==> src/rtl/uart_sdram_bridge.sv <==
// rtl/uart_sdram_bridge.sv - UART byte-command to SDRAM request bridge
// Parses 'w'/'r'/'b' host commands, issues SDRAM requests, and returns data, ack or error bytes.
module uart_sdram_bridge #(
    parameter int AddrWidth     = 22,
    parameter int DataWidth     = 16,
    parameter int TimeoutCycles = 1_330_000,
    parameter int EnableAck     = 1
) (
    input  logic                 i_clk,
    input  logic                 i_rst_n,
    input  logic [7:0]           i_rx_data,
    input  logic                 i_rx_rdy,
    output logic                 o_rx_req,
    output logic [7:0]           o_tx_data,
    output logic                 o_tx_req,
    input  logic                 i_tx_rdy,
    input  logic                 i_ctrl_rdy,
    output logic                 o_wr_req,
    output logic [AddrWidth-1:0] o_wr_addr,
    output logic [DataWidth-1:0] o_wr_data,
    output logic                 o_rd_req,
    output logic [AddrWidth-1:0] o_rd_addr,
    input  logic [DataWidth-1:0] i_rd_data,
    input  logic                 i_rd_rdy,
    output logic                 o_busy,
    output logic                 o_err
);
    localparam int AddrBytes = (AddrWidth + 7) / 8;
    localparam int DataBytes = DataWidth / 8;
    localparam int TmoW      = $clog2(TimeoutCycles);
    localparam logic [7:0] CmdWr = 8'h77, CmdRd = 8'h72, CmdBurst = 8'h62;
    localparam logic [7:0] RespAck = 8'h6B, RespErr = 8'h3F;

    typedef enum logic [3:0] {
        IDLE, DECODE, GET_ADDR, GET_LEN, GET_DATA, WR_ISSUE,
        RD_ISSUE, RD_WAIT, TX_DATA, ACK, ERR
    } state_t;

    state_t              state, state_nxt;
    logic [7:0]          cmd;
    logic [AddrWidth-1:0] addr;
    logic [DataWidth-1:0] wdata;
    logic [DataWidth-1:0] rword;
    logic [8:0]          words;
    logic [7:0]          fld_cnt;
    logic [TmoW-1:0]     tmo_cnt;
    logic                pop, tx_go, tmo, known_cmd, addr_last, data_last, more_words;

    // Handshakes are gated on the previous strobe so each pending byte is taken or sent once.
    assign pop        = (state inside {IDLE, GET_ADDR, GET_LEN, GET_DATA}) && i_rx_rdy && !o_rx_req;
    assign tx_go      = (state inside {TX_DATA, ACK, ERR}) && i_tx_rdy && !o_tx_req;
    assign tmo        = (state inside {GET_ADDR, GET_LEN, GET_DATA}) && !pop
                        && (tmo_cnt == TmoW'(TimeoutCycles - 1));
    assign known_cmd  = cmd inside {CmdWr, CmdRd, CmdBurst};
    assign addr_last  = fld_cnt == 8'(AddrBytes - 1);
    assign data_last  = fld_cnt == 8'(DataBytes - 1);
    assign more_words = words > 9'd1;
    assign o_busy     = state != IDLE;

    always_ff @(posedge i_clk or negedge i_rst_n) begin
        if (!i_rst_n) state <= IDLE;
        else          state <= state_nxt;
    end

    always_comb begin
        state_nxt = state;
        case (state)
            IDLE:     if (pop) state_nxt = DECODE;
            DECODE:   state_nxt = known_cmd ? GET_ADDR : ERR;
            GET_ADDR: begin
                if (tmo) state_nxt = IDLE;
                else if (pop && addr_last) begin
                    if (cmd == CmdWr)      state_nxt = GET_DATA;
                    else if (cmd == CmdRd) state_nxt = RD_ISSUE;
                    else                   state_nxt = GET_LEN;
                end
            end
            GET_LEN:  if (tmo) state_nxt = IDLE; else if (pop) state_nxt = RD_ISSUE;
            GET_DATA: if (tmo) state_nxt = IDLE; else if (pop && data_last) state_nxt = WR_ISSUE;
            WR_ISSUE: if (i_ctrl_rdy) state_nxt = (EnableAck != 0) ? ACK : IDLE;
            RD_ISSUE: if (i_ctrl_rdy) state_nxt = RD_WAIT;
            RD_WAIT:  if (i_rd_rdy) state_nxt = TX_DATA;
            TX_DATA:  if (tx_go && data_last) state_nxt = more_words ? RD_ISSUE : IDLE;
            ACK:      if (tx_go) state_nxt = IDLE;
            ERR:      if (tx_go) state_nxt = IDLE;
            default:  state_nxt = IDLE;
        endcase
    end

    always_ff @(posedge i_clk or negedge i_rst_n) begin
        if (!i_rst_n) begin
            o_rx_req  <= 1'b0;
            o_tx_req  <= 1'b0;
            o_tx_data <= 8'h00;
            o_wr_req  <= 1'b0;
            o_wr_addr <= '0;
            o_wr_data <= '0;
            o_rd_req  <= 1'b0;
            o_rd_addr <= '0;
            o_err     <= 1'b0;
            cmd       <= 8'h00;
            addr      <= '0;
            wdata     <= '0;
            rword     <= '0;
            words     <= 9'd0;
            fld_cnt   <= 8'd0;
            tmo_cnt   <= '0;
        end else begin
            o_rx_req <= pop;
            o_tx_req <= 1'b0;
            o_wr_req <= 1'b0;
            o_rd_req <= 1'b0;
            o_err    <= tmo;
            if (pop)                                          tmo_cnt <= '0;
            else if (state inside {GET_ADDR, GET_LEN, GET_DATA}) tmo_cnt <= tmo_cnt + TmoW'(1);
            case (state)
                IDLE: if (pop) cmd <= i_rx_data;
                DECODE: begin
                    fld_cnt <= 8'd0;
                    tmo_cnt <= '0;
                    words   <= 9'd1;
                    o_err   <= !known_cmd;
                end
                GET_ADDR: if (pop) begin
                    addr    <= AddrWidth'({addr, i_rx_data});
                    fld_cnt <= addr_last ? 8'd0 : fld_cnt + 8'd1;
                end
                GET_LEN: if (pop) words <= {1'b0, i_rx_data} + 9'd1;
                GET_DATA: if (pop) begin
                    wdata   <= DataWidth'({wdata, i_rx_data});
                    fld_cnt <= data_last ? 8'd0 : fld_cnt + 8'd1;
                end
                WR_ISSUE: if (i_ctrl_rdy) begin
                    o_wr_req  <= 1'b1;
                    o_wr_addr <= addr;
                    o_wr_data <= wdata;
                end
                RD_ISSUE: if (i_ctrl_rdy) begin
                    o_rd_req  <= 1'b1;
                    o_rd_addr <= addr;
                end
                RD_WAIT: if (i_rd_rdy) begin
                    rword   <= i_rd_data;
                    fld_cnt <= 8'd0;
                end
                TX_DATA: if (tx_go) begin
                    o_tx_req  <= 1'b1;
                    o_tx_data <= rword[DataWidth-1 -: 8];
                    rword     <= rword << 8;
                    if (data_last) begin
                        fld_cnt <= 8'd0;
                        words   <= words - 9'd1;
                        addr    <= addr + AddrWidth'(1);
                    end else begin
                        fld_cnt <= fld_cnt + 8'd1;
                    end
                end
                ACK: if (tx_go) begin
                    o_tx_req  <= 1'b1;
                    o_tx_data <= RespAck;
                end
                ERR: if (tx_go) begin
                    o_tx_req  <= 1'b1;
                    o_tx_data <= RespErr;
                end
                default: ;
            endcase
        end
    end
endmodule

==> config.mk <==
export PLATFORM = ihp-sg13g2
export DESIGN_NAME = uart_sdram_bridge
export DESIGN_NICKNAME = d
export VERILOG_FILES = /design/src/rtl/uart_sdram_bridge.sv
export SDC_FILE = /design/constraint.sdc
export NUM_CORES = 1
export LEC_CHECK = 0
export ABC_AREA = 1
export CAP_MARGIN = 20
export CORE_MARGIN = 25
export CORE_UTILIZATION = 35
export CTS_CLUSTER_SIZE = 5
export DETAILED_ROUTE_END_ITERATION = 7
export DONT_BUFFER_PORTS = 1
export SETUP_SLACK_MARGIN = 0.1
export SLEW_MARGIN = 20
export SYNTH_ARGS = -nofsm -noshare
export SYNTH_HDL_FRONTEND = slang
export SYNTH_SLANG_ARGS = --single-unit
==> constraint.sdc <==
create_clock -name i_clk -period 2.71 [get_ports i_clk]
set_input_delay 0.542 -clock i_clk [delete_from_list [all_inputs] [get_ports i_clk]]
set_output_delay 0.542 -clock i_clk [all_outputs]
set_load 0.05 [all_outputs]
# After elaboration in Yosys (flattened, before gate mapping)
# Cells that the tools add are included.
[op_classes]
n_eq_ne = 32
n_lt_le_gt_ge = 1
add_sub_neg = 5
n_mux = 48
n_reduce_logical = 36
[ops]
columns = ["operator", "count"]
rows = [
  ["8-bit 2-to-1 mux", 9],
  ["22-bit 2-to-1 mux", 3],
  ["21-bit 2-to-1 mux", 3],
  ["4-bit 2-to-1 mux", 13],
  ["22-bit one-hot mux with 2 select lines", 1],
  ["4-bit one-hot mux with 10 select lines", 1],
  ["8-bit one-hot mux with 5 select lines", 1],
  ["16-bit 2-to-1 mux", 2],
  ["16-bit one-hot mux with 2 select lines", 1],
  ["9-bit 2-to-1 mux", 3],
  ["9-bit one-hot mux with 3 select lines", 1],
  ["8-bit by 7-bit == test with 1-bit output (second input constant)", 3],
  ["8-bit one-hot mux with 3 select lines", 1],
  ["22-bit by 1-bit adder with 22-bit output (second input constant)", 1],
  ["2-bit inequality test (second input constant)", 11],
  ["21-bit by 1-bit adder with 21-bit output (second input constant)", 1],
  ["21-bit == test (second input constant)", 1],
  ["4-bit by 3-bit == test with 1-bit output (second input constant)", 4],
  ["3-bit nonzero test", 5],
  ["4-bit == test (second input constant)", 3],
  ["4-bit AND reduction", 3],
  ["8-bit by 1-bit adder with 9-bit output (second input constant)", 1],
  ["9-bit by 1-bit > comparator with 1-bit output (second input constant)", 1],
  ["1-bit logical AND", 9],
  ["other kinds (22)", 40],
]
[word_totals]
regBits = 177
input_bits = 30
elab_cells = 139

# Longest topological paths before layout
# Gate-level depths: netlist of run 1.
[logic_depth]
depth_word = 9
ltp_mapped = 19
ltp_nobuf = 19

# Worst setup path after synthesis of run 1
# OpenSTA, ideal clock, no wires.
[synth_path]
path_kind = "input -> register"
start = "input i_rx_rdy"
end = "register fld_cnt[7]"
path_slack_ns = 0.768
n_path_buf = 0
required_ns = 2.581
stages = 17
setup_time_ns = 0.129
t_arrival_ns = 1.813
cell_sequence = "nor2b_1 inv_1 nor2_2 a21oi_2 inv_4 a21oi_1 nor4_2 nand3_1 inv_1 nand2_1 nor2_2 nand2_1 inv_1 nand2_1 inv_1 nor2_1 nor3_1"
[synth_via]
elab_chain_len = 4
word_cells_on_any_way = 5
classes_between = "eq/ne: 2; reduce/logical: 3"
[synth_lines]
columns = ["element", "line_no", "text"]
rows = [
  ["start, declared", "12", "input logic i_rx_rdy,"],
  ["1-bit logical AND * (2 in series)", "50", "assign pop = (state inside {IDLE, GET_ADDR, GET_LEN, GET_DATA}) && i_rx_rdy && !o_rx_req;"],
  ["via pop", "47", "logic pop, tx_go, tmo, known_cmd, addr_last, data_last, more_words;"],
  ["2-bit inequality test (no line)", "--", ""],
  ["5-bit AND reduction (no line) *", "--", ""],
  ["end signal, assigned", "126", "fld_cnt <= addr_last ? 8'd0 : fld_cnt + 8'd1;"],
  ["end signal, assigned", "131", "fld_cnt <= data_last ? 8'd0 : fld_cnt + 8'd1;"],
  ["end signal, assigned", "155", "fld_cnt <= fld_cnt + 8'd1;"],
  ["end, declared", "45", "logic [7:0] fld_cnt;"],
]
# Mark *: on every way through the listed nets, which the timed path passes. The rest lies on a longest branch.
# A chain may end at the register's enable or synchronous reset.

# Worst setup path in the final report of run 1
[layout_path]
start = "register o_rx_req"
end = "register addr[12]"
[layout_via]
elab_chain_len = 4
[layout_lines]
columns = ["element", "line_no", "text"]
rows = [
  ["start, declared", "13", "output logic o_rx_req,"],
  ["start signal, assigned", "109", "o_rx_req <= pop;"],
  ["1-bit zero test", "50", ""],
  ["1-bit logical AND", "50", ""],
  ["2-bit inequality test (no line)", "--", ""],
  ["4-bit AND reduction (no line)", "--", ""],
  ["end signal, assigned", "125", "addr <= AddrWidth'({addr, i_rx_data});"],
  ["end signal, assigned", "153", "addr <= addr + AddrWidth'(1);"],
  ["end, declared", "41", "logic [AddrWidth-1:0] addr;"],
]
# Every way passes these cells.

==> results.yml, run 1 <==
yosys:
  synthCells: 938
  synth_seq_area_share_pct: 57.9
  synth-compound-area-share_pct: 14.0
  muxShareOfSynthArea_pct: 1.09
  synth_comb_area_leader: "simple AND/OR/NAND/NOR gates"
  ys_types: 31
  syn_area_per_cell_um2: 16.0
  yosys_warnings: 1
  synthFlopType: "dfrbpq_1"
  syn-num-nets: 968
  synth_simple_gate_area_share_pct: 19.3
  ys_ff_latch: 177
  syn_area_um2: 15000
  synthXorXnorAreaFrac_pct: 0.679
sta:
  drv_fanout: 1
  finClkSkew_ns: 0.0156
  hold_ws_ns: 0.268
  slew_headroom_pct: 85.1
  setup_viol: 0
  period_share_pct: 76.7
  fin_tns_setup_ns: 0
  tightest_slew_ns: 0.374
  final_hold_viol_count: 0
  rsz0062_at_grt: "no"
  slew_violations: 0
  fmax_mhz: 481
  finalWorstSetupSlack_ns: 0.632
  layout_min_cycle_time_ns: 2.08
clock_tree:
  cts_tree: "done"
  holdBufCountCts: 0
  cts.sinks: 177
  path_clk_slew_ns: 0.03
  clockRootBuffer: "buf_8"
  htreeDepth: 5
  postCtsSetupBuffers: 0
  cts_resized: 0
  insertion_delay_ns: 0.38
  clock_path_buffers: 3
  cts_buffers: 49
pwr:
  seqPwrFrac_pct: 58.7
  combinationalPowerShare_pct: 16.2
  p_int_mw: 7.31
  power_frac_clock_pct: 25.1
  p_sw_mw: 3.15
  peakVddDrop_mv: 7.88
  swShare_pct: 30.1
  p_leak_nw: 1680
  power_mw: 10.5
  power.density_nw_per_um2: 631
worst_setup_path:
  ff2ff_setup_slack_ns: 0.63
  critPathRequiredTime_ns: 2.96
  critPathLaunchType: "flip-flop"
  r2r_cells: 11
  end_kind: "flip-flop"
  cp.arrival_ns: 2.32
  reg2reg_from: "o_rx_req$_DFF_PN0_"
  crit_type: "reg -> reg"
  startpoint: "o_rx_req$_DFF_PN0_"
  worstPathMaxFanout: 8
  r2r_end: "addr[12]$_DFFE_PN0P_"
grt:
  grt_max_degree: 178
  track_usage_pct: 5.53
  gr-total-overflow: 0
  grt_pass1_vias: 6394
  grt_antenna_before_repair: 0
  grt_pass1_wl_um: 42700
min_path:
  hold_end: "cmd[2]$_DFFE_PN0P_"
  hold_depth: 2
  hold_path.class: "in -> reg"
  min_from: "i_rx_data[2]"
detailed_routing:
  drc: 0
  wl_metal2_um: 13500
  vias: 6261
  wl_metal4_um: 401
  vias_per_cell: 6.20
  post_drt_wl_per_cell_um: 27.1
  ant_nets: 0
  totalWireLength_um: 27300
  drt_iter0_markers: 288
  routed-wl-metal3_um: 13400
  dr.pass1.iters: 4
place:
  port_buffers: 0
  gp_congestion: 0.524
  place_ws_ns: 0.428
  hpwlAfterDp_um: 20000
floorplanning:
  die-area_um2: 65900
  dieHeight_um: 257
  io_pins: 104
  die_w_um: 257
  initial_core_util_pct: 35.6
  rows: 54
  tap_cells: 0
  core_um2: 42000
finish:
  area_growth_pct: 10.8
  nets: 1027
  antennaDiodeCount: 0
  drive_gt1_share_pct: 7.43
  fin_util_pct: 39.4
  fill_cells: 2580
job:
  drv_cap: 0
run_status:
  failed_checks: "fanout limit"
  status: "finished with violations"
power groups by stage:
stage | logic, mW | clock network (mW) | registers (mW)
2_1_floorplan | 1.35 | 0 | 5.99
3_3_place_gp | 1.64 | 0 | 6.20
3_5_place_dp | 1.69 | 0 | 6.20
4_1_cts | 1.70 | 2.67 | 6.18
5_1_grt | 1.96 | 2.80 | 6.25
6_report | 1.69 | 2.63 | 6.14
routing by layer:
layer | track usage (%) | share of wire [%] | vias up
Metal5 | 0 | 0.14 | -
Metal4 | 0 | 1.5 | 3
Metal3 | 9.66 | 49 | 58
Metal2 | 12.7 | 49 | 2854
Metal1 | - | - | 3346
registers in the layout, indices dropped and copies added, names as in the netlist, 4 cells and up:
signal	flops
words	9
state	4
wdata	16
o_tx_data	8
addr	22
cmd	8
o_rd_addr	22
o_wr_data	16
fld_cnt	8
tmo_cnt	21
o_wr_addr	22
rword	16
cells in the mapped netlist (8+ instances only):
master	count	area, um^2
nand4_1	10	109
a21o_1	8	102
nor2_1	74	537
nand2_1	153	1110
mux2_1	9	163
buf_1	37	269
a21oi_1	54	490
nand3_1	28	254
o21ai_1	140	1270
dfrbpq_1	177	8670
a22oi_1	17	184
nor3_1	42	381
inv_1	129	702
worst max-delay path, cell delays in order (launching register included):
cell	delay [ns]
dfrbpq_1	0.30
nor2b_1	0.25
inv_1	0.10
nor2_2	0.16
a21oi_2	0.10
nand2_1	0.06
nand3b_1	0.27
inv_1	0.26
buf_1	0.23
o21ai_1	0.11
inv_1	0.05
a22oi_1	0.05
cell families after synthesis:
logic type,after synthesis
AND/OR/NAND/NOR,350
AO/OA/AOI/OAI,222
flip-flops,177
XOR/XNOR,7
buffers and inverters,173
multiplexers,9
area by class of cell:
type                            instances  area (um^2)  share of cell area [%]
Clock buffer                           49         1500                    9.07
Clock inverter                         15         81.6                   0.492
Inverter                              134          742                    4.48
Multi-Input combinational cell        588         5240                    31.6
Sequential cell                       177         8670                    52.3
Timing Repair Buffer                   47          343                    2.07
per-stage QoR:
stage,cell area [um^2],instances
floorplan,15000,938
global placement,15000,946
detailed placement,15000,946
CTS,16600,1010
global route,16600,1010
finish,16600,1010
cells in the final DEF, fill, tap and decap left out:
cell,netlist,final
and2_1,3,3
and3_1,3,3
inv_4,1,1
a21oi_2,1,1
nand2_1,153,153
nor3_1,42,42
inv_1,129,144
a21o_1,8,8
nand3_1,28,28
nand4_1,10,10
a221oi_1,2,2
buf_1,37,46
o21ai_1,140,140
nor3_2,6,6
a21oi_1,54,54
nand2_2,6,6
nor2b_2,2,2
nor4_2,1,1
nor2_1,74,74
xor2_1,1,1
inv_2,4,4
dfrbpq_1,177,177
buf_2,0,1
nand2b_1,7,7
nand3b_1,1,1
nor2b_1,7,7
nor4_1,3,3
buf_16,0,16
mux2_1,9,9
nor2_2,4,4
buf_8,2,33
a22oi_1,17,17
xnor2_1,6,6
worst max-delay path by stage:
stage | to | slack (ns)
after floorplan | fld_cnt[7]$_DFFE_PN0P_ | 0.77
after global placement | addr[12]$_DFFE_PN0P_ | 0.50
after detailed placement | addr[12]$_DFFE_PN0P_ | 0.43
after CTS | fld_cnt[7]$_DFFE_PN0P_ | 0.62
after global routing | addr[12]$_DFFE_PN0P_ | 0.38
final | addr[12]$_DFFE_PN0P_ | 0.63
Note: power is estimated with default switching activity, not from simulation.
==> run 2, diff against run 1 <==
--- a/config.mk
+++ b/config.mk
@@ -5,7 +5,7 @@
 export SDC_FILE = /design/constraint.sdc
 export NUM_CORES = 1
 export LEC_CHECK = 0
-export ABC_AREA = 1
+export ABC_AREA = 0
 export CAP_MARGIN = 20
 export CORE_MARGIN = 25
 export CORE_UTILIZATION = 35
==> constraint.sdc (replaced) <==
create_clock -name i_clk -period 2.15 [get_ports i_clk]
set_input_delay 0.43 -clock i_clk [delete_from_list [all_inputs] [get_ports i_clk]]
set_output_delay 0.43 -clock i_clk [all_outputs]
set_load 0.05 [all_outputs]
==> results.yml, run 2 <==
place:
  port_buffers: 0
  place_ws_ns: 0.421
  gp_congestion: 0.533
  hpwlAfterDp_um: 20800
job:
  drv_cap: 0
detailed_routing:
  vias_per_cell: 6.67
  drc: 0
  vias: 5934
  drt_iter0_markers: 248
  post_drt_wl_per_cell_um: 32.4
  dr.pass1.iters: 4
  ant_nets: 0
  totalWireLength_um: 28800
yosys:
  syn-num-nets: 846
  yosys_warnings: 1
  synth_most_common_cell: "dfrbpq_1"
  synthCells: 816
  synth_common_cells: "dfrbpq_1 (177), mux2_1 (95), nor2_1 (69), o21ai_1 (69), inv_1 (44)"
  ys_types: 37
  syn_area_per_cell_um2: 19.1
  synth_top_area_share_pct: 55.6
  ys_ff_latch: 177
  synth_area_leader_cell: "dfrbpq_1"
  synthFlopType: "dfrbpq_1"
  synth_seq_area_share_pct: 55.6
  synthTopCellsByArea: "dfrbpq_1 (56%), mux2_1 (11%), o21ai_1 (4.0%), nor2_1 (3.2%), a22oi_1 (3.0%)"
  syn_area_um2: 15600
clock_tree:
  postCtsSetupBuffers: 0
  cts_buffers: 49
  cts_resized: 0
  holdBufCountCts: 0
  insertion_delay_ns: 0.38
  path_clk_slew_ns: 0.03
  htreeDepth: 5
  cts.sinks: 177
  clockRootBuffer: "buf_8"
  clock_path_buffers: 3
  cts_tree: "done"
floorplanning:
  initial_core_util_pct: 35.7
  dieHeight_um: 261
  die-area_um2: 68200
  rows: 55
  tap_cells: 0
  core_um2: 43700
  io_pins: 104
  die_w_um: 261
sta:
  finalWorstSetupSlack_ns: 0.425
  drv_fanout: 1
  fin_tns_setup_ns: 0
  slew_violations: 0
  slew_headroom_pct: 77.5
  final_hold_viol_count: 0
  layout_min_cycle_time_ns: 1.73
  setup_viol: 0
  tightest_slew_ns: 0.564
  finClkSkew_ns: 0.0107
  period_share_pct: 80.2
  hold_ws_ns: 0.180
  fmax_mhz: 580
  rsz0062_at_grt: "no"
worst_setup_path:
  worstPathMaxFanout: 8
  critPathRequiredTime_ns: 2.39
  end_kind: "flip-flop"
  crit_top_cell: "nor2_1"
  cp_top_family: "simple AND/OR/NAND/NOR gates"
  cp.arrival_ns: 1.97
  critPathLaunchType: "flip-flop"
  crit_type: "reg -> reg"
  cp_num_buf_inv: 2
  cpPeakStageDelay_ns: 0.29
  cp_cell_sequence: "buf_1 > nor2b_2 > nand2_1 > nor2_1 > nor2_1 > buf_1 > nor2_1 > a21oi_1"
  critPathSlowestCell: "nor2_1"
  startpoint: "state[3]$_DFFE_PN0P_"
  reg2reg_from: "state[3]$_DFFE_PN0P_"
grt:
  grt_max_degree: 178
  grt_pass1_wl_um: 44600
  grt_antenna_before_repair: 0
  track_usage_pct: 5.66
  gr-total-overflow: 0
  grt_pass1_vias: 6260
pwr:
  p_sw_mw: 4.08
  combinationalPowerShare_pct: 17.4
  power_frac_clock_pct: 24.2
  power_mw: 13.7
  power.density_nw_per_um2: 798
  peakVddDrop_mv: 6.69
  p_leak_nw: 1770
  p_int_mw: 9.60
  swShare_pct: 29.8
  seqPwrFrac_pct: 58.3
finish:
  area_growth_pct: 9.83
  reg.largest.list: "addr (22), o_rd_addr (22), o_wr_addr (22)"
  drive_gt1_share_pct: 8.20
  layout_common_cells: "dfrbpq_1 (177), mux2_1 (95), nor2_1 (69), o21ai_1 (69), buf_1 (60)"
  fill_cells: 2603
  nets: 907
  final_common_cell: "dfrbpq_1"
  antennaDiodeCount: 0
run_status:
  failed_checks: "fanout limit"
  status: "finished with violations"
min_path:
  hold_path.class: "in -> async"
==> run 2: logic make-up after synthesis <==
logic type | share of synthesized area (%)
and+or+nand+nor | 14.0
buffers and inverters | 5.49
muxes | 11.4
DFF | 55.6
AOI/OAI and AO/OA | 10.2
xor gates and xnor gates | 3.26
==> run 2: cell type report <==
| class | instances | area, um^2 | share of cell area (%) |
|---|---|---|---|
| Clock buffer | 49 | 1500 | 8.78 |
| Inverter | 45 | 247 | 1.44 |
| Clock inverter | 15 | 81.6 | 0.477 |
| Multi-Input combinational cell | 535 | 6070 | 35.4 |
| Timing Repair Buffer | 69 | 557 | 3.25 |
| Sequential cell | 177 | 8670 | 50.6 |
==> run 2: through the flow <==
step / cells / utilization (%) / area [um^2]
6_report: 890 / 39.2 / 17100
4_1_cts: 890 / 39.2 / 17100
3_3_place_gp: 826 / 35.6 / 15500
5_1_grt: 890 / 39.2 / 17100
3_5_place_dp: 826 / 35.6 / 15500
2_1_floorplan: 816 / - / 15600
==> run 2: layer usage <==
| layer | track usage [%] | routed length (um) | vias to the layer above | share of wire (%) |
|---|---|---|---|---|
| Metal1 | - | - | 3123 | - |
| Metal2 | 13.1 | 14600 | 2716 | 51 |
| Metal3 | 9.79 | 13800 | 95 | 48 |
| Metal4 | 0 | 420 | 0 | 1.5 |
| Metal5 | 0 | 0 | - | 0 |
==> run 2: final timing paths <==
| kind | slack [ns] | cells past startpoint | end |
|---|---|---|---|
| min in group i_clk | 0.18 | 1 | wdata[1]$_DFFE_PN0P_ |
| hold / removal | 0.18 | 0 | rword[7]$_DFFE_PN0P_ |
| max in group asynchronous | 1.79 | 0 | wdata[14]$_DFFE_PN0P_ |
| setup reg to reg | 0.42 | 8 | rword[8]$_DFFE_PN0P_ |
| setup / recovery | 0.42 | 8 | rword[8]$_DFFE_PN0P_ |
| hold reg to reg | 0.28 | 2 | o_tx_data[1]$_DFFE_PN0P_ |
==> run 2: power groups by stage <==
stage          clock network [mW]  logic, mW  registers [mW]
6_report                     3.31       2.39            7.98
5_1_grt                      3.53       2.67            8.16
4_1_cts                      3.37       2.38            8.05
3_5_place_dp                    0       2.36            8.08
2_1_floorplan                   0       2.09            7.65
3_3_place_gp                    0       2.32            8.06
